--- config.mk ---
export PLATFORM = ihp-sg13g2
export DESIGN_NAME = operand_fetch_stage
export DESIGN_NICKNAME = d
export VERILOG_FILES = /design/src/rtl/operand_fetch_pkg.sv /design/src/rtl/operand_fetch_stage_reg_file.sv /design/src/rtl/operand_fetch_stage.sv
export SDC_FILE = /design/constraint.sdc
export NUM_CORES = 1
export LEC_CHECK = 0
export BUFFER_PORTS_ARGS = -buffer_cell sg13g2_buf_2
export CORE_ASPECT_RATIO = 1.4
export CORE_MARGIN = 24
export CORE_UTILIZATION = 45
export DETAILED_ROUTE_END_ITERATION = 10
export PLACE_DENSITY = 0.75
export SLEW_MARGIN = 10
export SYNTH_ARGS = -nofsm -noshare
export SYNTH_HDL_FRONTEND = slang
export SYNTH_HIERARCHICAL = 1
export SYNTH_SLANG_ARGS = --single-unit
--- constraint.sdc ---
create_clock -name clk -period 7.5 [get_ports clk]
set_clock_uncertainty 0.2 [all_clocks]
set_input_delay 1.875 -clock clk [delete_from_list [all_inputs] [get_ports clk]]
set_output_delay 1.875 -clock clk [all_outputs]
set_load 0.01 [all_outputs]
--- src/rtl/operand_fetch_pkg.sv ---
// Shared types and constants for the operand fetch stage.
package operand_fetch_pkg;

    typedef enum logic [1:0] {
        IDLE   = 2'd0,
        LOAD_A = 2'd1,
        LOAD_B = 2'd2,
        HOLD   = 2'd3
    } fetch_state_t;

    // Shift codes understood by the downstream shifter.
    localparam logic [1:0] SH_NONE = 2'b00;
    localparam logic [1:0] SH_LSL  = 2'b01;
    localparam logic [1:0] SH_LSR  = 2'b10;
    localparam logic [1:0] SH_ASR  = 2'b11;

endpackage

--- src/rtl/operand_fetch_stage_reg_file.sv ---
// Register file: one synchronous write port and one combinational read port.
// Reads return stored contents only, so a write on the same edge as a read
// capture is not forwarded.
module reg_file #(
    parameter int data_width     = 16,
    parameter int reg_addr_width = 3
) (
    input  logic                      clk,
    input  logic                      reset,
    input  logic                      wr_en,
    input  logic [reg_addr_width-1:0] wr_num,
    input  logic [data_width-1:0]     wr_data,
    input  logic [reg_addr_width-1:0] rd_num,
    output logic [data_width-1:0]     rd_data
);

    localparam int num_regs = 2 ** reg_addr_width;

    logic [data_width-1:0] r_regs [num_regs];

    // Storage array: cleared on reset, written on any edge with wr_en.
    always_ff @(posedge clk or posedge reset) begin
        if (reset) begin
            for (int i = 0; i < num_regs; i++) begin
                r_regs[i] <= '0;
            end
        end else if (wr_en) begin
            r_regs[wr_num] <= wr_data;
        end
    end

    // Combinational read of the stored value.
    always_comb begin
        rd_data = r_regs[rd_num];
    end

endmodule

--- src/rtl/operand_fetch_stage.sv ---
// Operand fetch stage: fetches Rn into A and Rm into B through a single
// register-file read port over two cycles, then holds the operands for the
// shifter/ALU until the downstream handshake.
//
//   state  | meaning
//   -------+---------------------------------------------------------
//   IDLE   | ready for a request; request fields captured on accept
//   LOAD_A | read port on captured rn; A latched at the edge
//   LOAD_B | read port on captured rm; B and shift latched at the edge
//   HOLD   | operands valid; leave on an edge with out_ready
module operand_fetch_stage
    import operand_fetch_pkg::*;
#(
    parameter int data_width     = 16,
    parameter int reg_addr_width = 3
) (
    input  logic                      clk,
    input  logic                      reset,
    input  logic                      wr_en,
    input  logic [reg_addr_width-1:0] wr_num,
    input  logic [data_width-1:0]     wr_data,
    input  logic                      req_valid,
    output logic                      req_ready,
    input  logic [reg_addr_width-1:0] req_rn,
    input  logic [reg_addr_width-1:0] req_rm,
    input  logic [1:0]                req_shift,
    output logic                      out_valid,
    input  logic                      out_ready,
    output logic [data_width-1:0]     a_out,
    output logic [data_width-1:0]     b_out,
    output logic [1:0]                shift_out,
    output logic                      busy
);

    fetch_state_t r_state;
    fetch_state_t w_next_state;

    logic                      w_accept;
    logic                      w_load_a;
    logic                      w_load_b;

    logic [reg_addr_width-1:0] r_rn;
    logic [reg_addr_width-1:0] r_rm;
    logic [1:0]                r_shift;

    logic [data_width-1:0]     r_a;
    logic [data_width-1:0]     r_b;
    logic [1:0]                r_shift_out;

    logic [reg_addr_width-1:0] w_rd_num;
    logic [data_width-1:0]     w_rd_data;

    reg_file #(
        .data_width     (data_width),
        .reg_addr_width (reg_addr_width)
    ) u_rf (
        .clk     (clk),
        .reset   (reset),
        .wr_en   (wr_en),
        .wr_num  (wr_num),
        .wr_data (wr_data),
        .rd_num  (w_rd_num),
        .rd_data (w_rd_data)
    );

    // State register; reset drops any in-flight request.
    always_ff @(posedge clk or posedge reset) begin
        if (reset) begin
            r_state <= IDLE;
        end else begin
            r_state <= w_next_state;
        end
    end

    // Next-state and per-state load strobes.
    always_comb begin
        w_next_state = r_state;
        w_accept     = 1'b0;
        w_load_a     = 1'b0;
        w_load_b     = 1'b0;
        case (r_state)
            IDLE: begin
                if (req_valid) begin
                    w_accept     = 1'b1;
                    w_next_state = LOAD_A;
                end
            end
            LOAD_A: begin
                w_load_a     = 1'b1;
                w_next_state = LOAD_B;
            end
            LOAD_B: begin
                w_load_b     = 1'b1;
                w_next_state = HOLD;
            end
            HOLD: begin
                if (out_ready) begin
                    w_next_state = IDLE;
                end
            end
            default: begin
                w_next_state = IDLE;
            end
        endcase
    end

    // Single read port: rm is only needed while loading B.
    always_comb begin
        w_rd_num = (r_state == LOAD_B) ? r_rm : r_rn;
    end

    // Request capture latches, written only on the accepting edge.
    always_ff @(posedge clk or posedge reset) begin
        if (reset) begin
            r_rn    <= '0;
            r_rm    <= '0;
            r_shift <= SH_NONE;
        end else if (w_accept) begin
            r_rn    <= req_rn;
            r_rm    <= req_rm;
            r_shift <= req_shift;
        end
    end

    // Operand A latch.
    always_ff @(posedge clk or posedge reset) begin
        if (reset) begin
            r_a <= '0;
        end else if (w_load_a) begin
            r_a <= w_rd_data;
        end
    end

    // Operand B and shift-code latches, loaded together so they become
    // visible in the same cycle as out_valid.
    always_ff @(posedge clk or posedge reset) begin
        if (reset) begin
            r_b         <= '0;
            r_shift_out <= SH_NONE;
        end else if (w_load_b) begin
            r_b         <= w_rd_data;
            r_shift_out <= r_shift;
        end
    end

    // Output decode; req_ready is held low while reset is asserted.
    always_comb begin
        req_ready = (r_state == IDLE) && !reset;
        out_valid = (r_state == HOLD);
        busy      = (r_state != IDLE);
        a_out     = r_a;
        b_out     = r_b;
        shift_out = r_shift_out;
    end

endmodule

--- ihp-sg13g2_excerpts/config.mk ---
# Excerpt of ihp-sg13g2/config.mk
# The design's config.mk overrides what is set with ?=.
export DONT_USE_CELLS += \
sg13g2_lgcp_1 \
sg13g2_sighold \
sg13g2_slgcp_1 \
sg13g2_dfrbp_2
export MIN_ROUTING_LAYER    ?= Metal2
export MAX_ROUTING_LAYER    ?= Metal5
--- ihp-sg13g2_excerpts/tech.lef ---
# Excerpt of ihp-sg13g2/lef/sg13g2_tech.lef
LAYER Metal2
  TYPE ROUTING ;
  DIRECTION VERTICAL ;
  PITCH 0.48 ;
  WIDTH 0.20 ;
END Metal2
LAYER Metal3
  TYPE ROUTING ;
  DIRECTION HORIZONTAL ;
  PITCH 0.42 ;
  WIDTH 0.20 ;
END Metal3
LAYER Metal4
  TYPE ROUTING ;
  DIRECTION VERTICAL ;
  PITCH 0.48 ;
  WIDTH 0.20 ;
END Metal4
LAYER Metal5
  TYPE ROUTING ;
  DIRECTION HORIZONTAL ;
  PITCH 0.42 ;
  WIDTH 0.20 ;
END Metal5
# Excerpt of ihp-sg13g2/lef/sg13g2_stdcell.lef
SITE CoreSite
  CLASS CORE ;
  SIZE 0.48 BY 3.78 ;
END CoreSite
--- ihp-sg13g2_excerpts/setRC.tcl ---
# Excerpt of ihp-sg13g2/setRC.tcl
# kohm/um and pF/um, for estimates until the routed wires are extracted.
set_layer_rc -layer Metal2 -resistance 2.53519E-03 -capacitance 1.69121E-04
set_layer_rc -layer Metal3 -resistance 1.54329E-03 -capacitance 1.82832E-04
set_layer_rc -layer Metal4 -resistance 6.31424E-04 -capacitance 1.66454E-04
set_layer_rc -layer Metal5 -resistance 6.84051E-04 -capacitance 8.57431E-05
set_wire_rc -signal -resistance 2.07259E-03 -capacitance 1.73072E-04
set_wire_rc -clock -resistance 2.48603E-03 -capacitance 1.44812E-04
--- ihp-sg13g2_excerpts/cells.lib ---
/* Excerpt of the cell library that the flow read, with its values unchanged. It holds, for a
   selection of cell families, the type with the most instances after synthesis of run 1. Some cells
   of the worst setup path after layout of run 1 are included. Delay tables are given for some arcs
   of that path, cut to the rows and columns near its slews and loads. Further tables are examples,
   with their first few index points only. Other cells, attributes and tables are omitted. */
/* ihp-sg13g2/lib/sg13g2_stdcell_typ_1p20V_25C.lib */
library (sg13g2_stdcell_typ_1p20V_25C) {
  delay_model : table_lookup;
  capacitive_load_unit (1,pf);
  leakage_power_unit : "1pW";
  time_unit : "1ns";
  voltage_unit : "1V";
  input_threshold_pct_fall : 50;
  input_threshold_pct_rise : 50;
  nom_temperature : 25;
  nom_voltage : 1.2;
  output_threshold_pct_fall : 50;
  output_threshold_pct_rise : 50;
  slew_lower_threshold_pct_fall : 20;
  slew_lower_threshold_pct_rise : 20;
  slew_upper_threshold_pct_fall : 80;
  slew_upper_threshold_pct_rise : 80;
  operating_conditions (sg13g2_stdcell_typ_1p20V_25C) {
    process : 1;
    temperature : 25;
    voltage : 1.2;
  }
  power_lut_template (POWER_7x7ds1) {
    variable_1 : input_transition_time;
    variable_2 : total_output_net_capacitance;
  }
  lu_table_template (TIMING_DELAY_7x7ds1) {
    variable_1 : input_net_transition;
    variable_2 : total_output_net_capacitance;
  }
  power_lut_template (passive_POWER_7x1ds1) {
    variable_1 : input_transition_time;
  }
  cell (sg13g2_buf_1) {
    area : 7.2576;
    cell_leakage_power : 110.317;
    pin (X) {
      direction : "output";
      function : "A";
      max_capacitance : 0.3;
    }
    pin (A) {
      direction : "input";
      capacitance : 0.00226339;
    }
  }
  cell (sg13g2_buf_2) {
    area : 9.072;
    pin (X) {
      direction : "output";
      function : "A";
      max_capacitance : 0.6;
      timing () {
        related_pin : "A";
        timing_sense : positive_unate;
        timing_type : combinational;
        cell_rise (TIMING_DELAY_7x7ds1) {
          index_1 ("0.0186, 0.0966, 0.174");
          index_2 ("0.001, 0.0468");
          values ( \
            "0.0560683, 0.126202", \
            "0.0935084, 0.164723", \
            "0.117733, 0.190429" \
          );
        }
        cell_fall (TIMING_DELAY_7x7ds1) {
          index_1 ("0.0186, 0.0966");
          index_2 ("0.001, 0.0468");
          values ( \
            "0.0610477, 0.122568", \
            "0.0973287, 0.160149" \
          );
        }
      }
    }
    pin (A) {
      direction : "input";
      capacitance : 0.00261926;
    }
  }
  cell (sg13g2_dfrbpq_1) {
    area : 48.9888;
    cell_leakage_power : 510.516;
    pin (Q) {
      direction : "output";
      function : "IQ";
      max_capacitance : 0.3;
    }
    pin (CLK) {
      direction : "input";
      capacitance : 0.00276968;
      internal_power () {
        rise_power (passive_POWER_7x1ds1) {
          index_1 ("0.0186, 0.0966");
          values ( \
            "0.0110468, 0.0106605" \
          );
        }
      }
    }
    pin (D) {
      direction : "input";
      capacitance : 0.00141962;
    }
    pin (RESET_B) {
      direction : "input";
      capacitance : 0.00508666;
    }
    ff (IQ,IQN) {
      clear : "RESET_B'";
      clocked_on : "CLK";
      next_state : "D";
    }
  }
  cell (sg13g2_inv_1) {
    area : 5.4432;
    cell_leakage_power : 63.0032;
    pin (Y) {
      direction : "output";
      function : "!(A)";
      max_capacitance : 0.3;
    }
    pin (A) {
      direction : "input";
      capacitance : 0.00286745;
    }
  }
  cell (sg13g2_mux2_1) {
    area : 18.144;
    cell_leakage_power : 246.339;
    pin (X) {
      direction : "output";
      function : "(!S*A0)+(S*A1)";
      max_capacitance : 0.3;
      internal_power () {
        related_pin : "S";
        rise_power (POWER_7x7ds1) {
          index_1 ("0.0186, 0.0966");
          index_2 ("0.001, 0.0234");
          values ( \
            "0.00907677, 0.00945737", \
            "0.00898543, 0.00934673" \
          );
        }
      }
    }
    pin (A0) {
      direction : "input";
      capacitance : 0.00278055;
    }
    pin (A1) {
      direction : "input";
      capacitance : 0.00288461;
    }
    pin (S) {
      direction : "input";
      capacitance : 0.00505031;
    }
  }
  cell (sg13g2_nor2_1) {
    area : 7.2576;
    pin (Y) {
      direction : "output";
      function : "!(A+B)";
      max_capacitance : 0.3;
      timing () {
        related_pin : "A";
        timing_sense : negative_unate;
        timing_type : combinational;
        cell_rise (TIMING_DELAY_7x7ds1) {
          index_1 ("0.0186, 0.0966");
          index_2 ("0.001, 0.0234, 0.039");
          values ( \
            "0.0419479, 0.172917, 0.262696", \
            "0.0656106, 0.20404, 0.294121" \
          );
        }
      }
    }
    pin (A) {
      direction : "input";
      capacitance : 0.00304068;
    }
    pin (B) {
      direction : "input";
      capacitance : 0.00291906;
    }
  }
}
Use of the excerpt's cells after synthesis of run 1
Cells by type
  mux2_1: number 189, area 3429.2 um2
  dfrbpq_1: number 172, area 8426.1 um2
  buf_1: number 17, area 123.4 um2
  buf_2: number 5, area 45.4 um2
  inv_1: number 5, area 27.2 um2
  nor2_1: number 3, area 21.8 um2
  types not in the excerpt (17): number 74, area 1943.2 um2
  all cells: number 465, area 14016.2 um2

Slew, load and delay along the final worst setup path of run 1
Loads are pin plus wire capacitance. Wire resistance can move a delay away from a plain table lookup.
Launch
  path type: input port to output port
  arrival at the input port: 1.8750 ns
Arcs
  buf_2: pins A -> X, transitions fall -> fall, input wire delay 0.0000 ns, slew at the input 0.0001 ns, load capacitance 0.0126 pF, arc delay 0.0679 ns
  nor2_1: pins A -> Y, transitions fall -> rise, input wire delay 0.0000 ns, slew at the input 0.0309 ns, load capacitance 0.0034 pF, arc delay 0.0597 ns
  buf_2: pins A -> X, transitions rise -> rise, input wire delay 0.0000 ns, slew at the input 0.0501 ns, load capacitance 0.0144 pF, arc delay 0.0917 ns
At the end point
  arrival time: 2.0946 ns
  data required time: 5.4250 ns
  setup slack: 3.3304 ns

==> results by group, run 1 <==
Detailed routing
  • Post-route ant nets: 0
  • Final wirelength: 22880 um
  • Vias per cell: 6.919
  • Metal2 WL: 11780 um
  • DRC: 0
  • Initial DRC Count: 204
  • Metal3 WL: around 11000 um
  • Routed len/inst: 37.82 um
  • Wire length on Metal4: 85 um
  • First-pass detailed-route iteration total: 4
  • Via count: between 4000 and 5000

Die
  • Die height: 256.8 um
  • Die X: 197.2 um
  • N_taps: 0
  • Io pins: 69
  • Std-Cell Rows: 54
  • Placeable Area: 30370 um^2
  • Die area: a little over 50000 um^2
  • Initial Util: between 40% and 50%

Timing
  • Final Hold Fails: 0
  • Slew Limit Headroom: 79.45%
  • RSZ-0062 raised after global routing: no
  • Slew Limit Fails: 0
  • Fmax: 239.8 MHz
  • Final TNS setup: 0 ns
  • Final Setup Violations: 0
  • Final critical-path share of the clock period: a little under three fifths
  • Final hold slack: around 0.11 ns
  • Slew @ Worst Pin: 0.5152 ns
  • Minimum clock period: around 4.2 ns
  • Max-fanout violation count: 1

Global routing
  • Initial antenna violation count: 0
  • Largest net degree at the start of global routing: 17
  • Vias in the first global route: between 4000 and 5000
  • Total gr overflow: 0
  • First-pass GRT wire length: 35290 um
  • GRT Util Overall: 6.171%

Worst hold path
  • HP Class: reg2reg
  • Worst Hold Depth: 1

Logic synthesis
  • #FFs+latches synth: between 150 and 200
  • Synthesized Nets: 497
  • Synth area leaders: dfrbpq_1 60%, mux2_1 24%, mux4_1 8.7%
  • Seq/Total Area, Yosys: 60.12%
  • Mapped cell area: 14020 um^2
  • Yosys top cell area share: around 60%
  • Post-synth cell types: 23
  • Ys Warns: 4
  • Top FF cell, synth: dfrbpq_1
  • Largest area contributor in the netlist: dfrbpq_1
  • Post-Syn Instances: 465
  • Average cell area after synthesis: 30.14 um^2

Clock network
  • Clock transition at path regs: 0.02 ns
  • CTS Hold Bufs: 0
  • Clock root buffer: buf_8
  • CTS resizes: 0
  • # Post-CTS Setup Buffers: 0
  • Clk buf depth: 3
  • CTS tree: built
  • Number of buffers created by CTS: 49
  • Worst-Skew Late Latency: roughly 0.37 ns
  • Htree depth: 5
  • Clk sink count: between 150 and 200

Run status
  • Failing checks: fanout limit
  • Status: complete, but fails checks

Placement
  • Placed wire-length estimate: around 17000 um
  • Port buffer count: 68
  • Placed inst area: 14340 um^2
  • GP Congestion: 0.5499

Final layout
  • Area grow syn2layout: 13.51%
  • Fill cell count: approximately 1500
  • ANT cells: 0
  • Ratio of cells with drive above 1 in the final layout: 20.17%
  • Post-route cell area: 15910 um^2
  • Nets: approximately 630

Worst setup path
  • Reg2reg end: b_out[10]$_DFFE_PP0P_
  • Worst setup path endpoint: req_ready
  • Crit. path cell count: 3
  • Worst-path maximum fanout: 3
  • CP required: 5.43 ns
  • FF-to-FF path depth: 8
  • Delay-heaviest family, CP: buffers and inverters
  • CP cell instances: buf_2 -> nor2_1 -> buf_2
  • Crit path top cell by count: buf_2
  • Flop2flop setup slack: 5.13 ns
  • Setup crit end kind: output port
  • Kind of critical path: in2out
  • Startpoint Class: primary input
  • Worst path bufs/invs: 2
  • Worst path slowest cell: buf_2
  • Launch point of the worst path: reset
  • Reg2reg start: r_state[0]$_DFFE_PP0P_
  • WP data arrival: about 2.1 ns
  • Slowest stage delay, CP: 0.09 ns

Power
  • Pwr Total: ~3.6 mW
  • Pwr dens: 223.4 nW/um^2
  • Peak supply drop: about 0.0023 V
  • Leakage: ~1000 nW

Job
  • Max Cap Violations: 0
## worst min path at each step
stage | from | to | slack [ns]
floorplan | u_rf/r_regs[48]$_DFFE_PP0P_ | u_rf/r_regs[48]$_DFFE_PP0P_ | 0.1
global placement | r_shift[0]$_DFFE_PP0P_ | shift_out[0]$_DFFE_PP0P_ | 0.11
detailed placement | b_out[2]$_DFFE_PP0P_ | b_out[2]$_DFFE_PP0P_ | 0.11
CTS | b_out[2]$_DFFE_PP0P_ | b_out[2]$_DFFE_PP0P_ | 0.12
global route | b_out[2]$_DFFE_PP0P_ | b_out[2]$_DFFE_PP0P_ | 0.12
finish | a_out[1]$_DFFE_PP0P_ | a_out[1]$_DFFE_PP0P_ | 0.11
## metal layers
layer	track usage (%)	vias up	share of wire, %
Metal1	-	2144	-
Metal2	14.85	2021	51
Metal3	10.31	21	48
Metal4	0	0	0.37
Metal5	0	-	0
## metrics by stage
stage / std cells / utilization (%) / setup slack, ns
final: 605 / 52.38 / 3.330
after detailed placement: 544 / 47.22 / 3.331
after global placement: 544 / 47.22 / 3.317
after global routing: 605 / 52.38 / 3.313
after floorplan: 465 / - / 3.028
after CTS: 605 / 52.38 / 3.328
## power by group
part / switching [mW] / internal (mW)
combinational: 0.349 / 0.584
sequential: 0.0935 / 1.60
clock: 0.290 / 0.637
## flip-flops by register name, summed over array words and instances (netlist names)
register,flops
b_out,16
u_rf/r_regs,128
r_rm,3
a_out,16
r_shift,2
r_state,2
r_rn,3
shift_out,2
## cell usage in the layout, fill, tap and decap left out, types with 2 or more instances in the layout
cell	n
and3_1	2
buf_1	57
buf_16	16
buf_2	68
buf_8	33
dfrbpq_1	172
inv_1	17
mux2_1	189
mux4_1	32
nand2_1	2
nand2b_1	2
nand2b_2	2
nor2_1	3
nor3_1	2
## synth_stat cells, types with 2 or more instances
cell,count
buf_1,17
buf_4,8
nand2_1,2
mux2_1,189
nand2b_2,2
mux4_1,32
buf_16,2
nand2b_1,2
and3_1,2
inv_1,5
buf_2,5
dfrbpq_1,172
buf_8,14
nor3_1,2
nor2_1,3
## kinds of logic after synthesis
family                 after synthesis  share of synthesized area, %
buffers and inverters               51                         5.230
AO/OA/AOI/OAI                        2                        0.1294
flip-flops                         172                         60.12
multiplexers                       221                         33.17
AND/OR/NAND/NOR                     19                         1.359
## cell type report
class	count	area (um^2)	area share [%]
Inverter	5	27.22	0.1711
Multi-Input combinational cell	242	4857	30.53
Sequential cell	172	8426	52.96
Clock inverter	12	65.32	0.4105
Timing Repair Buffer	125	1031	6.477
Clock buffer	49	1504	9.454
(Power assumes the default switching activity.)
==> inputs of run 2 (changes only) <==
--- a/config.mk
+++ b/config.mk
@@ -5,12 +5,13 @@
 export SDC_FILE = /design/constraint.sdc
 export NUM_CORES = 1
 export LEC_CHECK = 0
+export ABC_AREA = 1
 export BUFFER_PORTS_ARGS = -buffer_cell sg13g2_buf_2
 export CORE_ASPECT_RATIO = 1.4
 export CORE_MARGIN = 24
 export CORE_UTILIZATION = 45
 export DETAILED_ROUTE_END_ITERATION = 10
-export PLACE_DENSITY = 0.75
+export PLACE_DENSITY = 0.74
 export SLEW_MARGIN = 10
 export SYNTH_ARGS = -nofsm -noshare
 export SYNTH_HDL_FRONTEND = slang
==> constraint.sdc (replaced) <==
create_clock -name clk -period 4.2 [get_ports clk]
set_clock_uncertainty 0.2 [all_clocks]
set_input_delay 1.05 -clock clk [delete_from_list [all_inputs] [get_ports clk]]
set_output_delay 1.05 -clock clk [all_outputs]
set_load 0.01 [all_outputs]
==> results by group, run 2 <==
Run status
  • Status: complete, but fails checks
  • Failing checks: fanout limit

Final layout
  • Ratio of cells with drive above 1 in the final layout: 11.21% (-9.0 points)
  • Non-Filler Instances: 1204 (+99%)
  • Nets: 1226 (+96%)
  • Area grow syn2layout: 13.86%
  • Most frequent cells in the layout: 345 x nand2_1, 172 x dfrbpq_1, 151 x o21ai_1, 135 x inv_1, 108 x buf_1
  • Reg with most FFs: u_rf/r_regs
  • Most common library cell in the layout ignoring fill and taps: nand2_1
  • Max reg flops: 128 (unchanged)
  • ANT cells: 0 (unchanged)
  • Fill cell count: 1921 (+28%)

Global routing
  • Total gr overflow: 0 (unchanged)
  • Global-route Metal2 utilization: 17.62% (+2.8 points)
  • Largest net degree at the start of global routing: 17 (unchanged)
  • Metal4 usage: 0.1272% (+0.13 points)
  • GRT Util Overall: 7.167% (+1.0 points)
  • First-pass GRT wire length: 45960 um (+30%)
  • Metal3 Track Usage GR: 11.53% (+1.2 points)
  • Vias in the first global route: 6991 (+47%)
  • Initial antenna violation count: 0 (unchanged)
  • GR peak layer: Metal2

Worst setup path
  • FF-to-FF path depth: 12 (+4)
  • Slowest stage delay, CP: 0.09 ns (about the same)
  • Worst path slowest cell: buf_2
  • Worst-path maximum fanout: 3 (unchanged)
  • Setup crit end kind: output port
  • WP data arrival: 1.26 ns (-0.83 ns)
  • CP cell instances: buf_2 -> nor2_1 -> buf_2
  • Kind of critical path: in2out
  • Reg2reg start: r_state[0]$_DFFE_PP0P_
  • Reg2reg end: b_out[12]$_DFFE_PP0P_
  • Startpoint Class: primary input
  • Crit path top cell by count: buf_2
  • CP required: 2.95 ns (-2.48 ns)
  • Flop2flop setup slack: 1.95 ns (-3.18 ns)

Logic synthesis
  • Top cells by count, synth: 345 x nand2_1, 172 x dfrbpq_1, 151 x o21ai_1, 123 x inv_1, 40 x nand3_1
  • Seq/Total Area, Yosys: 54.84% (-5.3 points)
  • Post-Syn Instances: 1023 (+120%)
  • Synthesized Nets: 1055 (+110%)
  • Yosys top cell area share: 54.84% (-5.3 points)
  • Top-count cell post-synth: nand2_1
  • Largest area contributor in the netlist: dfrbpq_1
  • Average cell area after synthesis: 15.02 um^2 (-50%)
  • Top FF cell, synth: dfrbpq_1
  • Ys Warns: 4 (unchanged)
  • Mapped cell area: 15360 um^2 (+9.6%)
  • #FFs+latches synth: 172 (unchanged)
  • Post-synth cell types: 18 (-22%)
  • Synth area leaders: dfrbpq_1 55%, nand2_1 16%, o21ai_1 8.9%

Detailed routing
  • Initial DRC Count: 356 (+75%)
  • Routed len/inst: 23.94 um (-37%)
  • DRC: 0 (unchanged)
  • First-pass detailed-route iteration total: 5 (+1)
  • Post-route ant nets: 0 (unchanged)
  • Vias per cell: 5.857 (-15%)
  • Via count: 7052 (+68%)
  • Final wirelength: 28820 um (+26%)

Job
  • Max Cap Violations: 0 (unchanged)

Placement
  • GP Congestion: 0.5339 (-2.9%)
  • Post-Place Cells: 1143 (+110%)
  • Port buffer count: 68 (unchanged)
  • Placed wire-length estimate: 21670 um (+31%)

Clock network
  • Clock root buffer: buf_8
  • Clk buf depth: 3 (unchanged)
  • # Post-CTS Setup Buffers: 0 (unchanged)
  • CTS Hold Bufs: 0 (unchanged)
  • Htree depth: 5 (unchanged)
  • Number of buffers created by CTS: 49 (unchanged)
  • CTS tree: built
  • Worst-Skew Late Latency: 0.37 ns (about the same)
  • CTS resizes: 0 (unchanged)
  • Clock transition at path regs: 0.03 ns (about the same)
  • Clk sink count: 172 (unchanged)

Die
  • Placeable Area: 33610 um^2 (+11%)
  • Std-Cell Rows: 57 (+5.6%)
  • Io pins: 69 (unchanged)
  • Die X: 204.2 um (+3.6%)
  • N_taps: 0 (unchanged)
  • Die area: 54440 um^2 (+7.5%)
  • Initial Util: 45.71% (-0.44 points)
  • Die height: 266.6 um (+3.8%)

Worst hold path
  • Hold Crit Endpoint: a_out[10]$_DFFE_PP0P_
  • HP Start: a_out[10]$_DFFE_PP0P_
  • Worst Hold Depth: 2 (+1)
  • HP Class: reg2reg

Power
  • Reg power frac: 46.2% (-1.4 points)
  • Leakage: 1110 nW (+6.4%)
  • Net Sw Frac: 27.85% (+7.2 points)
  • Pwr dens: 357.6 nW/um^2 (+60%)
  • Internal power: 4.512 mW (+60%)
  • Switch Pwr: 1.742 mW (+140%)
  • Clock power share: 26.6% (+0.5 points)
  • Peak supply drop: 0.004232 V (+81%)
  • Comb pwr share: 27.2% (+0.9 points)

Timing
  • RSZ-0062 raised after global routing: no
  • Final Hold Fails: 0 (unchanged)
  • Final Setup Violations: 0 (unchanged)
  • Final TNS setup: 0 ns (unchanged)
  • Final critical-path share of the clock period: roughly 60%
  • Slew @ Worst Pin: 0.5363 ns (+0.02116 ns)
  • Max-fanout violation count: 1 (unchanged)
  • Slew Limit Headroom: 78.61% (-0.84 points)
  • Minimum clock period: 2.513 ns
  • Slew Limit Fails: 0 (unchanged)
  • Fmax: 398.0 MHz
==> run 2: cell types whose count changed in the layout (fill, tap and decap cells not counted), sizes merged, moves of 31 or more <==
cell | previous run | this run
mux4 | 32 | 0
buf | 174 | 227
mux2 | 189 | 0
a21oi | 1 | 32
o21ai | 1 | 151
nand3 | 1 | 40
inv | 17 | 139
nand2 | 3 | 354
nor2 | 4 | 36
==> run 2: metrics by stage <==
stage          hold WS, ns  worst slack (ns)  util (%)  total power, mW  area, um^2
2_1_floorplan      0.06542            0.5532         -            4.155       15360
3_3_place_gp       0.07509             1.673     47.38            4.556       15930
3_5_place_dp       0.07933             1.676     47.38            4.601       15930
4_1_cts            0.08793             1.676     52.05            6.273       17490
5_1_grt            0.09975             1.650     52.05            6.616       17490
6_report           0.08507             1.687     52.05            6.256       17490
==> run 2: cell families after synthesis <==
family	share of synthesized area (%)
compound gates	10.81
flops	54.84
buf+inv	10.16
simple gates	24.20
==> run 2: worst max-delay path, delay by kind of cell <==
kind / cells / cell delay (ns)
buffers and inverters: 2 / 0.16
AND/OR/NAND/NOR: 1 / 0.06
==> run 2: how the worst max path moves through the flow <==
stage,from,to,slack [ns],cells past startpoint
after global routing,reset,req_ready,1.65,3
after global placement,reset,req_ready,1.67,3
after CTS,reset,req_ready,1.68,3
after detailed placement,reset,req_ready,1.68,3
final,reset,req_ready,1.69,3
after floorplan,reset,u_rf/r_regs[0]$_DFFE_PP0P_,0.55,1
==> run 2: cell type report <==
cell class / count / area, um^2 / area share (%)
sequential: 172 / 8426 / 48.16
timing repair buffer: 178 / 1419 / 8.110
multi-input combinational: 666 / 5378 / 30.74
clock inverter: 12 / 65.32 / 0.3734
clock buffer: 49 / 1504 / 8.598
inverter: 127 / 702.2 / 4.014
==> run 2: per-layer routing <==
layer   up-vias  share of wire [%]  wire length, um
Metal1     3663                  -                -
Metal4        2                5.1             1465
Metal2     3166                 49            14230
Metal5        -              0.035               10
Metal3      221                 45            13110
==> run 2: power by group through the flow <==
stage / Combinational [mW] / Sequential (mW) / Clock (mW)
floorplan: 1.24 / 2.91 / 0
global placement: 1.65 / 2.90 / 0
detailed placement: 1.69 / 2.91 / 0
CTS: 1.71 / 2.89 / 1.67
global route: 1.94 / 2.92 / 1.75
finish: 1.70 / 2.89 / 1.66
==> inputs of run 3 (changes only) <==
--- a/config.mk
+++ b/config.mk
@@ -5,13 +5,13 @@
 export SDC_FILE = /design/constraint.sdc
 export NUM_CORES = 1
 export LEC_CHECK = 0
-export ABC_AREA = 1
+export ABC_AREA = 0
 export BUFFER_PORTS_ARGS = -buffer_cell sg13g2_buf_2
 export CORE_ASPECT_RATIO = 1.4
 export CORE_MARGIN = 24
 export CORE_UTILIZATION = 45
 export DETAILED_ROUTE_END_ITERATION = 10
-export PLACE_DENSITY = 0.74
+export PLACE_DENSITY = 0.78
 export SLEW_MARGIN = 10
 export SYNTH_ARGS = -nofsm -noshare
 export SYNTH_HDL_FRONTEND = slang
==> constraint.sdc (replaced) <==
create_clock -name clk -period 2.3 [get_ports clk]
set_clock_uncertainty 0.2 [all_clocks]
set_input_delay 0.575 -clock clk [delete_from_list [all_inputs] [get_ports clk]]
set_output_delay 0.575 -clock clk [all_outputs]
set_load 0.01 [all_outputs]
==> results by group, run 3 (same netlist as run 1, synthesis figures left out) <==
Clock network
  • Number of buffers created by CTS: 49 (unchanged)
  • CTS tree: built
  • Htree depth: 5 (unchanged)
  • Clk sink count: 172 (unchanged)
  • # Post-CTS Setup Buffers: 0 (unchanged)
  • Worst-Skew Late Latency: 0.37 ns (about the same)
  • CTS resizes: 0 (unchanged)
  • Clk buf depth: 3 (unchanged)
  • CTS Hold Bufs: 0 (unchanged)
  • Clock transition at path regs: 0.03 ns (about the same)
  • Clock root buffer: buf_8

Detailed routing
  • Routed len/inst: 37.85 um (+58%)
  • Final wirelength: 23090 um (-20%)
  • Vias per cell: 6.970 (+19%)
  • DRC: 0 (unchanged)
  • Via count: 4252 (-40%)
  • Post-route ant nets: 0 (unchanged)
  • Initial DRC Count: 161 (-55%)
  • First-pass detailed-route iteration total: 4 (-1)

Timing
  • Slew Limit Headroom: 82.50% (+3.9 points)
  • Final Hold Fails: 0 (unchanged)
  • Fmax: 528.5 MHz
  • Minimum clock period: 1.892 ns
  • Final Setup Violations: 0 (unchanged)
  • Max-fanout violation count: 1 (unchanged)
  • Slew Limit Fails: 0 (unchanged)
  • Slew @ Worst Pin: 0.4388 ns (-0.09751 ns)
  • RSZ-0062 raised after global routing: no
  • Final TNS setup: 0 ns (unchanged)
  • Final critical-path share of the clock period: ~82%

Die
  • Die height: 256.8 um (-3.7%)
  • Die X: 197.2 um (-3.4%)
  • Placeable Area: 30370 um^2 (-9.6%)
  • Io pins: 69 (unchanged)
  • N_taps: 0 (unchanged)
  • Std-Cell Rows: 54 (-5.3%)
  • Initial Util: 46.15% (+0.44 points)
  • Die area: 50630 um^2 (-7.0%)

Worst hold path
  • Worst Hold Depth: 1 (-1)
  • HP Start: u_rf/r_regs[10]$_DFFE_PP0P_
  • Hold Crit Endpoint: u_rf/r_regs[10]$_DFFE_PP0P_
  • HP Class: reg2reg

Run status
  • Status: complete, but fails checks
  • Failing checks: fanout limit

Power
  • Comb pwr share: 26.1% (-1.1 points)
  • Reg power frac: 47.8% (+1.6 points)
  • Clock power share: 26.1% (-0.5 points)
  • Peak supply drop: 0.004448 V (+5.1%)
  • Leakage: 1044 nW (-5.9%)
  • Pwr Total: 11.56 mW (+85%)
  • Internal power: 9.203 mW (+100%)
  • Switch Pwr: 2.360 mW (+35%)
  • Net Sw Frac: 20.41% (-7.4 points)
  • Pwr dens: 723.0 nW/um^2 (+100%)

Global routing
  • Total gr overflow: 0 (unchanged)
  • GRT Util Overall: 6.164% (-1.0 points)
  • Initial antenna violation count: 0 (unchanged)
  • First-pass GRT wire length: 35520 um (-23%)
  • Vias in the first global route: 4652 (-33%)
  • Largest net degree at the start of global routing: 17 (unchanged)

Final layout
  • ANT cells: 0 (unchanged)
  • Reg with most FFs: u_rf/r_regs
  • Most common library cell in the layout ignoring fill and taps: mux2_1
  • Nets: 632 (-48%)
  • Fin util: 52.66% (+0.62 points)
  • Most frequent cells in the layout: 189 x mux2_1, 172 x dfrbpq_1, 74 x buf_2, 51 x buf_1, 33 x buf_8
  • Ratio of cells with drive above 1 in the final layout: 21.97% (+11 points)
  • Max reg flops: 128 (unchanged)
  • Area grow syn2layout: 14.12%

Worst setup path
  • FF-to-FF path depth: 6 (-6)
  • Flop2flop setup slack: 0.41 ns (-1.54 ns)
  • Startpoint Class: flip-flop
  • WP data arrival: 1.94 ns (+0.68 ns)
  • Reg2reg end: b_out[12]$_DFFE_PP0P_
  • Kind of critical path: reg2reg
  • Worst-path maximum fanout: 8 (+5)
  • Reg2reg start: r_state[0]$_DFFE_PP0P_
  • CP required: 2.35 ns (-0.60 ns)
  • Setup crit end kind: flip-flop

Placement
  • GP Congestion: 0.5435 (+1.8%)
  • Port buffer count: 68 (unchanged)
  • Placed wire-length estimate: 16870 um (-22%)

Job
  • Max Cap Violations: 0 (unchanged)
==> run 3: cell count changes in the layout (fill, tap and decap cells not counted), sizes merged, moves of 18 or more <==
cell	change
nor2b	-18
mux4	+32
nand2b	-30
inv	-122
a21oi	-31
mux2	+189
nor2	-32
buf	-48
o21ai	-150
nand3	-39
nand2	-351
==> run 3: how the worst max path moves through the flow <==
stage                                       from                           to  slack, ns
after floorplan                            reset   u_rf/r_regs[0]$_DFFE_PP0P_       0.20
after global placement                 wr_num[0]  u_rf/r_regs[65]$_DFFE_PP0P_       0.40
after detailed placement               wr_num[0]  u_rf/r_regs[68]$_DFFE_PP0P_       0.34
after CTS                 r_state[0]$_DFFE_PP0P_        b_out[11]$_DFFE_PP0P_       0.40
after global routing      r_state[0]$_DFFE_PP0P_        b_out[11]$_DFFE_PP0P_       0.30
final                     r_state[0]$_DFFE_PP0P_        b_out[12]$_DFFE_PP0P_       0.41
==> run 3: cell type report <==
type	count	area [um^2]
clock buffers	49	1504
fillers	1473	14380
repair buffers	130	1114
flip-flops and latches	172	8426
inverters	5	29.03
multi-input cells	242	4857
clock inverters	12	65.32
==> run 3: critical path: stages, from the launching register on <==
cell      delay, ns
dfrbpq_1       0.22
nand2b_2       0.21
mux2_1         0.37
buf_2          0.27
mux4_1         0.27
mux2_1         0.13
mux2_1         0.12
==> run 3: through the flow <==
step	setup slack, ns	hold slack, ns	cells	instance area [um^2]
finish	0.4079	0.1150	610	16000
floorplan	0.1964	0.09849	465	14020
detailed placement	0.3362	0.1102	549	14430
global route	0.2986	0.1258	610	16000
global placement	0.3963	0.1079	549	14430
CTS	0.3952	0.1180	610	16000
==> run 3: power by group through the flow <==
stage	registers, mW	clock network [mW]	logic, mW
final	5.53	3.02	3.02
after CTS	5.54	3.04	3.05
after floorplan	5.51	0	2.46
after global placement	5.53	0	2.98
after detailed placement	5.57	0	3.04
after global routing	5.60	3.17	3.22
==> run 3: metal layers <==
layer	up-vias	GRT usage (%)	routed length, um
Metal2	2054	16.12	12940
Metal5	-	0	0
Metal4	0	0	149
Metal1	2157	-	-
Metal3	41	9.296	9993
